**src/rtl/demux_pkg.sv**
```systemverilog
// Shared definitions for the 1-to-4 stream demultiplexer: channel count, select type,
// channel constants and the per-slot state encoding.
package demux_pkg;

  localparam int unsigned NUM_CH = 4;
  localparam int unsigned SEL_W  = 2;

  typedef logic [SEL_W-1:0] sel_t;

  localparam sel_t CH0 = 2'd0;
  localparam sel_t CH1 = 2'd1;
  localparam sel_t CH2 = 2'd2;
  localparam sel_t CH3 = 2'd3;

  typedef enum logic [0:0] {
    StEmpty,
    StFull
  } slot_state_e;

  function automatic logic [NUM_CH-1:0] sel_decode(input sel_t sel);
    logic [NUM_CH-1:0] oh;
    oh      = '0;
    oh[sel] = 1'b1;
    return oh;
  endfunction

endpackage

```
**src/rtl/demux_slot.sv**
```systemverilog
// One-entry output register slice for a single demux channel, with a delivered-word
// counter that wraps and can be synchronously cleared.
module demux_slot
  import demux_pkg::*;
#(
  parameter int unsigned Width = 2,
  parameter int unsigned CntW  = 8
) (
  input  logic             clk_i,
  input  logic             rst_ni,
  input  logic             load_i,
  input  logic [Width-1:0] data_i,
  input  logic             ready_i,
  input  logic             cnt_clr_i,
  output logic             valid_o,
  output logic [Width-1:0] data_o,
  output logic [CntW-1:0]  cnt_o
);

  slot_state_e      state_q, state_d;
  logic [Width-1:0] data_q, data_d;
  logic [CntW-1:0]  cnt_q, cnt_d;
  logic             deliver;

  always_ff @(posedge clk_i or negedge rst_ni) begin
    if (!rst_ni) begin
      state_q <= StEmpty;
      data_q  <= '0;
      cnt_q   <= '0;
    end else begin
      state_q <= state_d;
      data_q  <= data_d;
      cnt_q   <= cnt_d;
    end
  end

  // A load while full only arrives when the slot is also delivering (reload).
  always_comb begin
    state_d = state_q;
    unique case (state_q)
      StEmpty: if (load_i) state_d = StFull;
      StFull:  if (!load_i && ready_i) state_d = StEmpty;
      default: state_d = StEmpty;
    endcase
  end

  always_comb begin
    valid_o = (state_q == StFull);
    deliver = valid_o & ready_i;
    data_o  = data_q;
    cnt_o   = cnt_q;
  end

  always_comb begin
    data_d = load_i ? data_i : data_q;
    if (cnt_clr_i) begin
      cnt_d = '0;
    end else if (deliver) begin
      cnt_d = cnt_q + 1'b1;
    end else begin
      cnt_d = cnt_q;
    end
  end

endmodule

```
**src/rtl/demux_stream_1x4.sv**
```systemverilog
// 1-to-4 stream demultiplexer: steers each accepted word into the slot chosen by in_sel.
// Only the select decode and the in_ready mux live here; buffering is in demux_slot.
module demux_stream_1x4
  import demux_pkg::*;
#(
  parameter int unsigned WIDTH = 2,
  parameter int unsigned CNT_W = 8
) (
  input  logic                    clk,
  input  logic                    rst_n,
  input  logic                    in_valid,
  output logic                    in_ready,
  input  logic [SEL_W-1:0]        in_sel,
  input  logic [WIDTH-1:0]        in_data,
  output logic [NUM_CH-1:0]       out_valid,
  input  logic [NUM_CH-1:0]       out_ready,
  output logic [NUM_CH*WIDTH-1:0] out_data,
  input  logic                    cnt_clr,
  output logic [NUM_CH*CNT_W-1:0] xfer_cnt
);

  logic              accept;
  logic [NUM_CH-1:0] load;

  // in_ready deliberately has no dependency on in_valid.
  always_comb begin
    in_ready = ~out_valid[in_sel] | out_ready[in_sel];
    accept   = in_valid & in_ready;
    load     = accept ? sel_decode(in_sel) : '0;
  end

  for (genvar k = 0; k < NUM_CH; k++) begin : g_slot
    demux_slot #(
      .Width(WIDTH),
      .CntW (CNT_W)
    ) u_slot (
      .clk_i    (clk),
      .rst_ni   (rst_n),
      .load_i   (load[k]),
      .data_i   (in_data),
      .ready_i  (out_ready[k]),
      .cnt_clr_i(cnt_clr),
      .valid_o  (out_valid[k]),
      .data_o   (out_data[k*WIDTH +: WIDTH]),
      .cnt_o    (xfer_cnt[k*CNT_W +: CNT_W])
    );
  end

endmodule

```
**config.mk**
```make
export PLATFORM = asap7
export DESIGN_NAME = demux_stream_1x4
export DESIGN_NICKNAME = d
export VERILOG_FILES = /design/src/rtl/demux_pkg.sv /design/src/rtl/demux_slot.sv /design/src/rtl/demux_stream_1x4.sv
export SDC_FILE = /design/constraint.sdc
export NUM_CORES = 1
export LEC_CHECK = 0
export BUFFER_PORTS_ARGS = -buffer_cell BUFx2_ASAP7_75t_R
export CAP_MARGIN = 5
export CORE_ASPECT_RATIO = 1.4
export CORE_MARGIN = 1.5
export CORE_UTILIZATION = 45
export CORNER = BC
export DETAILED_ROUTE_END_ITERATION = 10
export HOLD_SLACK_MARGIN = 10.0
export PLACE_DENSITY_LB_ADDON = 0.2
export SETUP_SLACK_MARGIN = 10.0
export SLEW_MARGIN = 10
export SYNTH_ARGS = -nofsm -noshare
export SYNTH_HDL_FRONTEND = slang
export SYNTH_SLANG_ARGS = --single-unit
```
**constraint.sdc**
```tcl
# times in ps, capacitances in fF
create_clock -name clk -period 170 [get_ports clk]
set_input_delay 8.5 -clock clk [delete_from_list [all_inputs] [get_ports clk]]
set_output_delay 8.5 -clock clk [all_outputs]
set_load 3 [all_outputs]
```
==> out/summary.txt, run 1 <==
Max clock buf depth -> 2
Max Cap Violations -> 0
Post-layout net count -> 408
Run status -> complete, but fails checks
M2 wire length -> 256 um
CP Launch Type -> register
Worst Path Arrival -> 165 ps
H-tree levels -> 2
Reg clk slew, reported paths -> 27 ps
Synthesis-stage register bit count -> 44
Final setup skew -> 3.42 ps
Synth cell count leaders -> 50 x INVx1, 44 x DFFASRHQNx1, 17 x AND3x1, 14 x OAI21x1, 13 x NAND2x1
M3 WL -> 358 um
Gate power share -> 0.252
Die X -> 10.3 um
Max-slew violation count -> 0
Hold wc startpoint -> in_valid
Power per cell area -> 14,300 nW/um2
Row count -> 37
Switching Share -> 0.341
CTS Buf Count -> 5
Worst reg2reg path depth -> 4
Drt first-iter violations -> 31
Setup slack after layout -> -3.59 ps
Share of cells above drive strength 1 -> 0.419
Number of global-route vias before repair -> 2,510
Clock Latency Late Sink -> 40 ps
Largest net degree at the start of global routing -> 45
Clk root buf -> BUFx2
Fin. Hold Viols -> 0
Fill count -> 432
Slowest cell on crit path -> DFFASRHQNx1
Count leader, synth -> INVx1
CP cell instances -> BUFx3 > OR3x1 > OA21x2 > AO21x1 > BUFx3
Ys Warns -> 1
CTS tree -> built
Share of power burned in the clock network -> 0.324
Reg-to-Reg End -> g_slot[1].u_slot.cnt_o[6]
Switch Pwr -> 225 uW
R2R Setup Slk -> 9 ps
Core Area -> 72.3 um2
Synth-to-Final Area Change -> 39.2%
Ys flop type -> DFFASRHQNx1
Drt total wl -> 705 um
Io pins -> 57
Setup TNS -> -3.59 ps
Drt first pass iters -> 4
Register share of total power -> 0.425
Peak supply drop -> 3.40 mV
Final Setup Violations -> 1
R2R Path Start -> g_slot[1].u_slot.cnt_o[3]
Worst Hold Path EP -> g_slot[2].u_slot.valid_o
Grt total ovfl -> 0
DR vias -> 2,607
Crit share post-route -> 1.02
Port bufs -> 56
Initial Util -> 0.460
Die Y -> 13.2 um
Synth Instances -> 239
Library cells used by synthesis -> 26
GRT Overall Usage -> 0.0650
RSZ-0062 raised after global routing -> yes
Setup CP Type -> reg -> out
Post-route ant nets -> 0
Sequential cell area fraction in the yosys report -> 0.502
DRC violations left -> 0
Slew @ Worst Pin -> 141 ps
Full die area -> 135 um2
Synth area leaders -> DFFASRHQNx1 50%, INVx1 6.6%, OAI21x1 4.9%
Post-Syn Area -> 33.2 um2
Mapped Avg Cell Area -> 0.139 um2
Via/cell ratio -> 5.55
Failing checks -> negative setup slack
Setup crit end kind -> primary output
Static leakage -> 0.0245 uW
Diodes inserted -> 0
Routed wl M4 -> 59 um
First-pass GRT wire length -> 1180 um
Most Frequent Cell on Critical Path -> BUFx3
# clock sinks -> 44
Total power -> 660 uW
Min Tclk post-route -> 174 ps
Worst Hold Class -> in -> reg
Relative slew slack -> 0.561
Hold depth -> 4
Cell Int Power -> 435 uW
Slowest stage delay, CP -> 46 ps
Top cell type by total area after synthesis -> DFFASRHQNx1
CP Max Fanout -> 3
Required time worst endpoint -> 162 ps
Async SR Flop Fraction -> 1.00
Average wire per standard cell -> 1.50 um
HPWL Detailed -> 520 um
GP Congestion -> 0.526
Max Clk Rate -> 5.76 GHz
Synth top area share -> 0.502
==> registers in the layout (all words and copies together), names as in the netlist <==
signal,count
g_slot.u_slot.cnt_o,32
g_slot.u_slot.data_o,8
g_slot.u_slot.valid_o,4
==> metrics by stage <==
stage | util | worst slack (ps) | area, um2 | instances | hold slack, ps
2_1_floorplan | - | 6.71 | 35.2 | 282 | -8.40
3_3_place_gp | 0.585 | 10.0 | 42.3 | 421 | 20.4
3_5_place_dp | 0.585 | 6.81 | 42.3 | 421 | 20.9
4_1_cts | 0.634 | -4.96 | 45.8 | 465 | 10.2
5_1_grt | 0.640 | -10.2 | 46.3 | 470 | 11.9
6_report | 0.640 | -3.59 | 46.3 | 470 | 13.3
==> placed cells by master, fill, tap and decap left out, types with 3 or more instances in the layout <==
master       instances
AND2x2               8
AND3x1              17
AO21x1              10
BUFx2               91
BUFx3               32
DFFASRHQNx1         44
INVx1               50
NAND2x1             13
NOR2x1               8
OA211x2              3
OA21x2               6
OAI21x1             14
OR2x2               10
OR3x1               12
OR4x1                7
OR4x2                3
OR5x1                4
TIEHIx1             44
XNOR2x2              8
==> routing by layer <==
layer  track usage  share of wire  up-vias
M1               -              -     1032
M2           0.133           0.36     1400
M3           0.133           0.51      141
M4          0.0257          0.084       34
M5          0.0262          0.043        0
M6               0              0        0
M7               0              0        -
==> worst max path at each step <==
stage,end,start,slack [ps]
after floorplan,g_slot[1].u_slot.cnt_o[7],g_slot[1].u_slot.cnt_o[2],7
after global placement,g_slot[0].u_slot.cnt_o[6],g_slot[0].u_slot.cnt_o[0],10
after detailed placement,g_slot[0].u_slot.cnt_o[6],g_slot[0].u_slot.cnt_o[0],7
after CTS,in_ready,g_slot[2].u_slot.valid_o,-5
after global routing,in_ready,g_slot[2].u_slot.valid_o,-10
final,in_ready,g_slot[2].u_slot.valid_o,-4
==> power groups by stage <==
stage	logic, uW	clock network [uW]	registers (uW)
detailed placement	141	0	290
global route	176	227	282
CTS	166	216	280
global placement	140	0	289
floorplan	96.5	0	287
finish	166	214	280
==> critical path, delay by kind of cell, from the launching register on <==
family | cells | cell delay, ps
buf+inv | 2 | 32
flops | 1 | 46
compound gates | 2 | 27
simple gates | 1 | 19
==> layout make-up <==
cell class	count	area [um2]	share of cell area
Inverter	51	2.25	0.0485
Timing Repair Buffer	118	9.07	0.196
Sequential cell	44	16.7	0.360
Clock buffer	7	0.714	0.0154
Multi-Input combinational cell	132	13.5	0.291
Tie cell	44	1.92	0.0416
Tap cell	74	2.16	0.0466
==> cells by family after synthesis <==
group	synth area share
buffers and inverters	0.0921
AO/OA/AOI/OAI	0.123
XOR/XNOR	0.0386
flip-flops	0.502
AND/OR/NAND/NOR	0.243
other	0.00132
==> timing repair <==
item	in CTS	in global routing
hold buffers	30	1
setup buffers	7	4
hold endpoints to repair	65	1
setup endpoints to repair	10	9
pin swaps	4	7
gates resized for setup	2	1
(Power assumes the default switching activity.)
==> inputs of run 2 (changes only) <==
--- a/config.mk
+++ b/config.mk
@@ -12,10 +12,13 @@
 export CORE_UTILIZATION = 45
 export CORNER = BC
 export DETAILED_ROUTE_END_ITERATION = 10
+export GPL_TIMING_DRIVEN = 0
 export HOLD_SLACK_MARGIN = 10.0
 export PLACE_DENSITY_LB_ADDON = 0.2
 export SETUP_SLACK_MARGIN = 10.0
 export SLEW_MARGIN = 10
 export SYNTH_ARGS = -nofsm -noshare
 export SYNTH_HDL_FRONTEND = slang
+export SYNTH_HIERARCHICAL = 1
+export SYNTH_MINIMUM_KEEP_SIZE = 0
 export SYNTH_SLANG_ARGS = --single-unit
==> run 2 against run 1 <==
  * The flow still finishes with violations (negative setup slack)
  * Combinational power is 12% lower
  * Register-to-register slack better by 6 ps
  * Critical endpoint unchanged
  * Sequential share of layout area up 1.9 points
  * Sequential power decreased by 5%
  * Critical path depth up 1
  * Area after synthesis fell by 0.57%
==> out/summary.txt, run 2 <==
Run status -> complete, but fails checks
Failing checks -> negative setup slack
First-pass GRT wire length -> 1100 um (-6.5%)
Average wire per standard cell -> 1.50 um (+0.22%)
CTS Buf Count -> 5 (unchanged)
Power per cell area -> 14,000 nW/um2 (-2.0%)
Core Area -> 71.7 um2 (-0.75%)
Share of power burned in the clock network -> 0.327 (+0.003)
Area fraction in compound gates after synthesis -> 0.0909 (-0.0324)
Grt total ovfl -> 0 (unchanged)
Worst Hold Class -> in -> reg
Max Cap Violations -> 0 (unchanged)
Worst Path Arrival -> 186 ps (+21 ps)
Required time worst endpoint -> 162 ps (about the same)
DRC violations left -> 0 (unchanged)
Most frequent cells in the layout -> 85 x BUFx2, 58 x INVx1, 44 x DFFASRHQNx1, 44 x TIEHIx1
Gate power share -> 0.238 (-0.014)
Slowest stage delay, CP -> 50 ps (+4 ps)
CP cell instances -> INVx2 > INVx2 > OR3x1 > OA211x2 > AO21x2 > BUFx6f
Synth-to-Final Area Change -> 33.0%
Post-route ant nets -> 0 (unchanged)
Setup slack after layout -> -24.1 ps (-20.5 ps)
Peak supply drop -> 4.46 mV (+31%)
Library cells used by synthesis -> 21 (-19%)
Synth cell count leaders -> 61 x INVx1, 44 x DFFASRHQNx1, 20 x AND2x2, 20 x AO21x1, 14 x OR3x1
CP Launch Type -> register
Final setup skew -> 2.63 ps (-0.797 ps)
HPWL Detailed -> 493 um (-5.2%)
Initial Util -> 0.461 (+0.000827)
Setup crit end kind -> primary output
Post-synthesis xor/xnor area fraction -> 0.0812 (+0.0426)
Die Y -> 13.1 um (-0.23%)
Count leader, synth -> INVx1
Switch Pwr -> 214 uW (-4.8%)
Drt total wl -> 672 um (-4.7%)
Synth area leaders -> DFFASRHQNx1 50%, INVx1 8.1%, AND2x2 5.3%
Fin. Hold Viols -> 0 (unchanged)
Max reg flops -> 32 (unchanged)
Share of cells above drive strength 1 -> 0.362 (-0.0573)
Drt first pass iters -> 3 (-1)
Number of global-route vias before repair -> 2,439 (-2.8%)
Hold depth -> 4 (unchanged)
Min Hold Slack -> 10.3 ps (-2.96 ps)
Top cell type by total area after synthesis -> DFFASRHQNx1
Synth Instances -> 241 (+0.84%)
Slowest cell on crit path -> DFFASRHQNx1
Area share of fa/ha/maj cells after synthesis -> 0 (unchanged)
Fill count -> 447 (+3.5%)
Setup CP Type -> reg -> out
Crit share post-route -> 1.14 (+0.121)
Post-Syn Area -> 33.1 um2 (-0.57%)
Util after Layout -> 0.613 (-0.0275)
Reg clk slew, reported paths -> 29 ps (+2 ps)
Static leakage -> 0.0213 uW (-13%)
Synthesis-stage register bit count -> 44 (unchanged)
Register share of total power -> 0.435 (+0.010)
Die X -> 10.2 um (-0.20%)
Largest net degree at the start of global routing -> 45 (unchanged)
Ys Warns -> 36 (+35)
CP Max Fanout -> 2 (-1)
Setup TNS -> -24.1 ps (-20.5 ps)
Row count -> 37 (unchanged)
Switching Share -> 0.349 (+0.00774)
DR vias -> 2,477 (-5.0%)
Simple-gate area share of the yosys netlist -> 0.235 (-0.00831)
CTS tree -> built
R2R Setup Slk -> 14 ps (+6 ps)
GRT Overall Usage -> 0.0641 (-0.000940)
Drt first-iter violations -> 34 (+9.7%)
Diodes inserted -> 0 (unchanged)
Clk root buf -> BUFx2
RSZ-0062 raised after global routing -> yes
Io pins -> 57 (unchanged)
Port bufs -> 56 (unchanged)
Total power -> 614 uW (-6.9%)
GP Congestion -> 0.528 (+0.36%)
Worst reg2reg path depth -> 4 (unchanged)
Full die area -> 135 um2 (-0.43%)
Most common cell after layout, fill and taps aside -> BUFx2
Post-Place Cells -> 411 (-2.4%)
Min Tclk post-route -> 194 ps (+20.5 ps)
Synth top area share -> 0.505 (+0.00288)
Sequential cell area fraction in the yosys report -> 0.505 (+0.00288)
Post-layout net count -> 384 (-5.9%)
Sequential cell area -> 16.7 um2 (unchanged)
Max clock buf depth -> 2 (unchanged)
Relative slew slack -> 0.558 (-0.00220)
Final Non-Filler Cells -> 447 (-4.9%)
Largest family of logic cells by synthesized area -> simple AND/OR/NAND/NOR gates
Max Clk Rate -> 5.15 GHz (-11%)
H-tree levels -> 2 (unchanged)
# clock sinks -> 44 (unchanged)
Final Setup Violations -> 1 (unchanged)
Clock Latency Late Sink -> 39 ps (about the same)
Via/cell ratio -> 5.54 (about the same)
Mapped Avg Cell Area -> 0.137 um2 (-1.4%)
Most Frequent Cell on Critical Path -> INVx2
Multi-input gate area -> 13.4 um2 (-0.32%)
Slew @ Worst Pin -> 141 ps (+0.704 ps)
Async SR Flop Fraction -> 1.00 (unchanged)
Cell Int Power -> 400 uW (-8.0%)
Ys flop type -> DFFASRHQNx1
Max-slew violation count -> 0 (unchanged)
run 2: cell types whose count changed in the layout (fill, tap and decap cells not counted), sizes merged, moves of 5 or more:
| cell | delta |
|---|---|
| AND3 | -5 |
| INV | +11 |
| AO21 | +11 |
| AND4 | +6 |
| OR4 | -6 |
| OAI21 | -10 |
| NAND2 | -7 |
| BUF | -33 |
| AND2 | +12 |
| OA21 | -5 |
| XNOR2 | +8 |
run 2: layer usage:
layer	up-vias	GRT usage	wire length, um
M7	-	0	0
M6	0	0	0
M5	0	0.0237	24
M4	37	0.0218	53
M3	110	0.139	362
M2	1362	0.126	231
M1	968	-	-
run 2: critical path, delay by kind of cell (launching register included):
kind	cells	cell delay, ps
AND/OR/NAND/NOR	1	20
flip-flops	1	50
AO/OA/AOI/OAI	2	46
buffers and inverters	3	28
run 2: cell type report:
cell class | instances | area share
multi-input cells | 131 | 0.306
well taps | 74 | 0.0491
flip-flops and latches | 44 | 0.379
clock buffers | 8 | 0.0156
tie cells | 44 | 0.0438
repair buffers | 84 | 0.143
inverters | 62 | 0.0637
run 2: worst paths after layout:
| path | startpoint | end |
|---|---|---|
| max reg2reg | g_slot[0].u_slot/cnt_o[3] | g_slot[0].u_slot/cnt_o[7] |
| min | cnt_clr | g_slot[0].u_slot/cnt_o[5] |
| max in group asynchronous | rst_n | g_slot[3].u_slot/cnt_o[4] |
| min reg2reg | g_slot[3].u_slot/data_o[0] | g_slot[3].u_slot/data_o[0] |
| max | g_slot[2].u_slot/valid_o | in_ready |
| min in group asynchronous | rst_n | g_slot[0].u_slot/cnt_o[3] |
run 2: power by group through the flow:
stage | Clock [uW] | Combinational, uW | Sequential, uW
floorplan | 0 | 78.8 | 276
global placement | 0 | 126 | 277
detailed placement | 0 | 127 | 277
CTS | 205 | 146 | 268
global route | 213 | 155 | 268
finish | 201 | 146 | 267
run 2: per-stage QoR:
stage,instance area [um2],setup WS [ps]
6_report,44.0,-24.1
4_1_cts,43.9,-24.4
3_5_place_dp,41.1,5.62
5_1_grt,44.0,-30.4
3_3_place_gp,41.1,5.30
2_1_floorplan,34.8,13.3
run 2: what timing repair did:
action | 4_1_cts | 5_1_grt
setup buffers | 4 | 1
hold buffers | 23 | 0
hold endpoints to repair | 72 | 0
resized for setup | 2 | 1
pin swaps | 1 | 1
setup endpoints to repair | 5 | 5
run 2: kinds of logic (layout without fill, tap and decap cells):
logic type / after synthesis / in the layout
AND/OR/NAND/NOR: 84 / 84
buffers and inverters: 62 / 154
flip-flops: 44 / 44
AO/OA/AOI/OAI: 31 / 31
XOR/XNOR: 16 / 16
other: 4 / 44
==> inputs of run 3 (changes only) <==
--- a/config.mk
+++ b/config.mk
@@ -15,6 +15,7 @@
 export GPL_TIMING_DRIVEN = 0
 export HOLD_SLACK_MARGIN = 10.0
 export PLACE_DENSITY_LB_ADDON = 0.2
+export RECOVER_POWER = 100
 export SETUP_SLACK_MARGIN = 10.0
 export SLEW_MARGIN = 10
 export SYNTH_ARGS = -nofsm -noshare
==> run 3 against run 2 <==
  * The run still ends with negative setup slack unresolved
  * Power is 0.12% lower
  * Non-clock buffer count stayed put
  * Sequential power hardly changed
  * Global-route usage stayed put
  * Count of clock-buffer cells in the layout stayed put
  * Via count is 0.24% lower
==> out/summary.txt, run 3 (same netlist as run 2, synthesis figures left out) <==
Run status -> complete, but fails checks
Failing checks -> negative setup slack
Final Non-Filler Cells -> 447 (unchanged)
Average wire per standard cell -> 1.50 um (unchanged)
Port bufs -> 56 (unchanged)
RSZ-0062 raised after global routing -> yes
CTS Buf Count -> 5 (unchanged)
Drt first-iter violations -> 34 (unchanged)
Final setup skew -> 2.63 ps (unchanged)
Cell Int Power -> 399 uW (-0.14%)
Util after Layout -> 0.612 (about the same)
Relative slew slack -> 0.558 (unchanged)
GP Congestion -> 0.528 (unchanged)
Max Clk Rate -> 5.15 GHz (unchanged)
Gate power share -> 0.238 (about the same)
Setup slack after layout -> -24.1 ps (unchanged)
M2 wire length -> 231 um (unchanged)
Full die area -> 135 um2 (unchanged)
Hold depth -> 4 (unchanged)
Clock Latency Late Sink -> 39 ps (about the same)
Max reg flops -> 32 (unchanged)
Static leakage -> 0.0212 uW (-0.39%)
Routed wl M4 -> 53 um (unchanged)
Synth-to-Final Area Change -> 32.9% (about the same)
Number of global-route vias before repair -> 2,439 (unchanged)
Min Tclk post-route -> 194 ps (unchanged)
Diodes inserted -> 0 (unchanged)
Slew @ Worst Pin -> 141 ps (unchanged)
Post-Place Cells -> 411 (unchanged)
Setup crit end kind -> primary output
Setup CP Type -> reg -> out
Crit share post-route -> 1.14 (unchanged)
Sequential cell area -> 16.7 um2 (unchanged)
Worst reg2reg path depth -> 4 (unchanged)
Final Setup Violations -> 1 (unchanged)
DRC violations left -> 0 (unchanged)
Worst Hold Class -> in -> reg
Die Y -> 13.1 um (unchanged)
Peak supply drop -> 4.45 mV (about the same)
Multi-input gate area -> 13.4 um2 (unchanged)
Via/cell ratio -> 5.53 (-0.24%)
Clk root buf -> BUFx2
Share of power burned in the clock network -> 0.328 (about the same)
Most common cell after layout, fill and taps aside -> BUFx2
HPWL Detailed -> 493 um (unchanged)
Min Hold Slack -> 10.3 ps (-0.00630 ps)
Required time worst endpoint -> 162 ps (about the same)
Switching Share -> 0.349 (about the same)
Fill count -> 448 (+0.22%)
Post-layout net count -> 384 (unchanged)
DR vias -> 2,471 (-0.24%)
Switch Pwr -> 214 uW (about the same)
Setup TNS -> -24.1 ps (unchanged)
Grt total ovfl -> 0 (unchanged)
Fin. Hold Viols -> 0 (unchanged)
Power per cell area -> 14,000 nW/um2 (about the same)
Initial Util -> 0.461 (unchanged)
CP Max Fanout -> 2 (unchanged)
First-pass GRT wire length -> 1100 um (unchanged)
Most frequent cells in the layout -> 87 x BUFx2, 59 x INVx1, 44 x DFFASRHQNx1, 44 x TIEHIx1
Core Area -> 71.7 um2 (unchanged)
H-tree levels -> 2 (unchanged)
Share of cells above drive strength 1 -> 0.359 (-0.00268)
Io pins -> 57 (unchanged)
Die X -> 10.2 um (unchanged)
Register share of total power -> 0.435 (about the same)
Max Cap Violations -> 0 (unchanged)
CTS tree -> built
Post-route ant nets -> 0 (unchanged)
# clock sinks -> 44 (unchanged)
GRT Overall Usage -> 0.0641 (unchanged)
Reg clk slew, reported paths -> 29 ps (about the same)
Max clock buf depth -> 2 (unchanged)
M3 WL -> 362 um (unchanged)
Drt first pass iters -> 3 (unchanged)
CP Launch Type -> register
Max-slew violation count -> 0 (unchanged)
Placement Setup Slack -> 5.62 ps (unchanged)
Row count -> 37 (unchanged)
Worst Path Arrival -> 186 ps (about the same)
Largest net degree at the start of global routing -> 45 (unchanged)
Drt total wl -> 672 um (unchanged)
-- run 3: changes by cell type in the layout (fill, tap and decap cells not counted) --
cell,change
BUFx3,-2
INVx2,-1
BUFx2,+2
INVx1,+1
-- run 3: worst max-delay path, stage by stage (launching register included) --
cell and delay [ps]:
DFFASRHQNx1 50, INVx2 10, INVx2 5, OR3x1 20
OA211x2 27, AO21x2 20, BUFx6f 13
-- run 3: path summary, 6_finish.rpt --
check	startpoint	to	slack, ps
worst min-delay path	cnt_clr	g_slot[0].u_slot/cnt_o[5]	10
max in group asynchronous	rst_n	g_slot[3].u_slot/cnt_o[4]	125
worst max register to register	g_slot[0].u_slot/cnt_o[3]	g_slot[0].u_slot/cnt_o[7]	14
worst max-delay path	g_slot[2].u_slot/valid_o	in_ready	-24
worst min register to register	g_slot[3].u_slot/data_o[0]	g_slot[3].u_slot/data_o[0]	48
min in group asynchronous	rst_n	g_slot[0].u_slot/cnt_o[3]	13
-- run 3: final cells by class --
| cell class | count | area share |
|---|---|---|
| clock buffer | 8 | 0.0156 |
| inverter | 62 | 0.0634 |
| multi-input combinational | 131 | 0.306 |
| sequential | 44 | 0.380 |
| tap | 74 | 0.0491 |
| tie | 44 | 0.0438 |
| timing repair buffer | 84 | 0.142 |
-- run 3: repair_timing --
item / in CTS / in global routing
endpoints found under the setup margin: 5 / 5
hold endpoints to repair: 72 / 0
hold buffers: 23 / 0
setup buffers: 4 / 1
pin swaps: 1 / 1
gates resized for setup: 2 / 1
-- run 3: power by group through the flow --
stage	combinational [uW]	clock [uW]	sequential [uW]
after global routing	155	213	268
final	146	201	267
after detailed placement	127	0	277
after floorplan	78.8	0	276
after CTS	146	205	268
after global placement	126	0	277
-- run 3: metal layers --
metal  GRT usage  vias to the layer above  share of wire
M1             -                      968              -
M7             0                        -              0
M5        0.0237                        0          0.036
M3         0.139                      108           0.54
M2         0.126                     1358           0.34
M6             0                        0              0
M4        0.0218                       37          0.079
-- run 3: per-stage QoR --
stage	total power, uW	instance area (um2)
global route	636	43.9
CTS	618	43.9
finish	614	43.9
detailed placement	404	41.1
global placement	403	41.1
floorplan	355	34.8
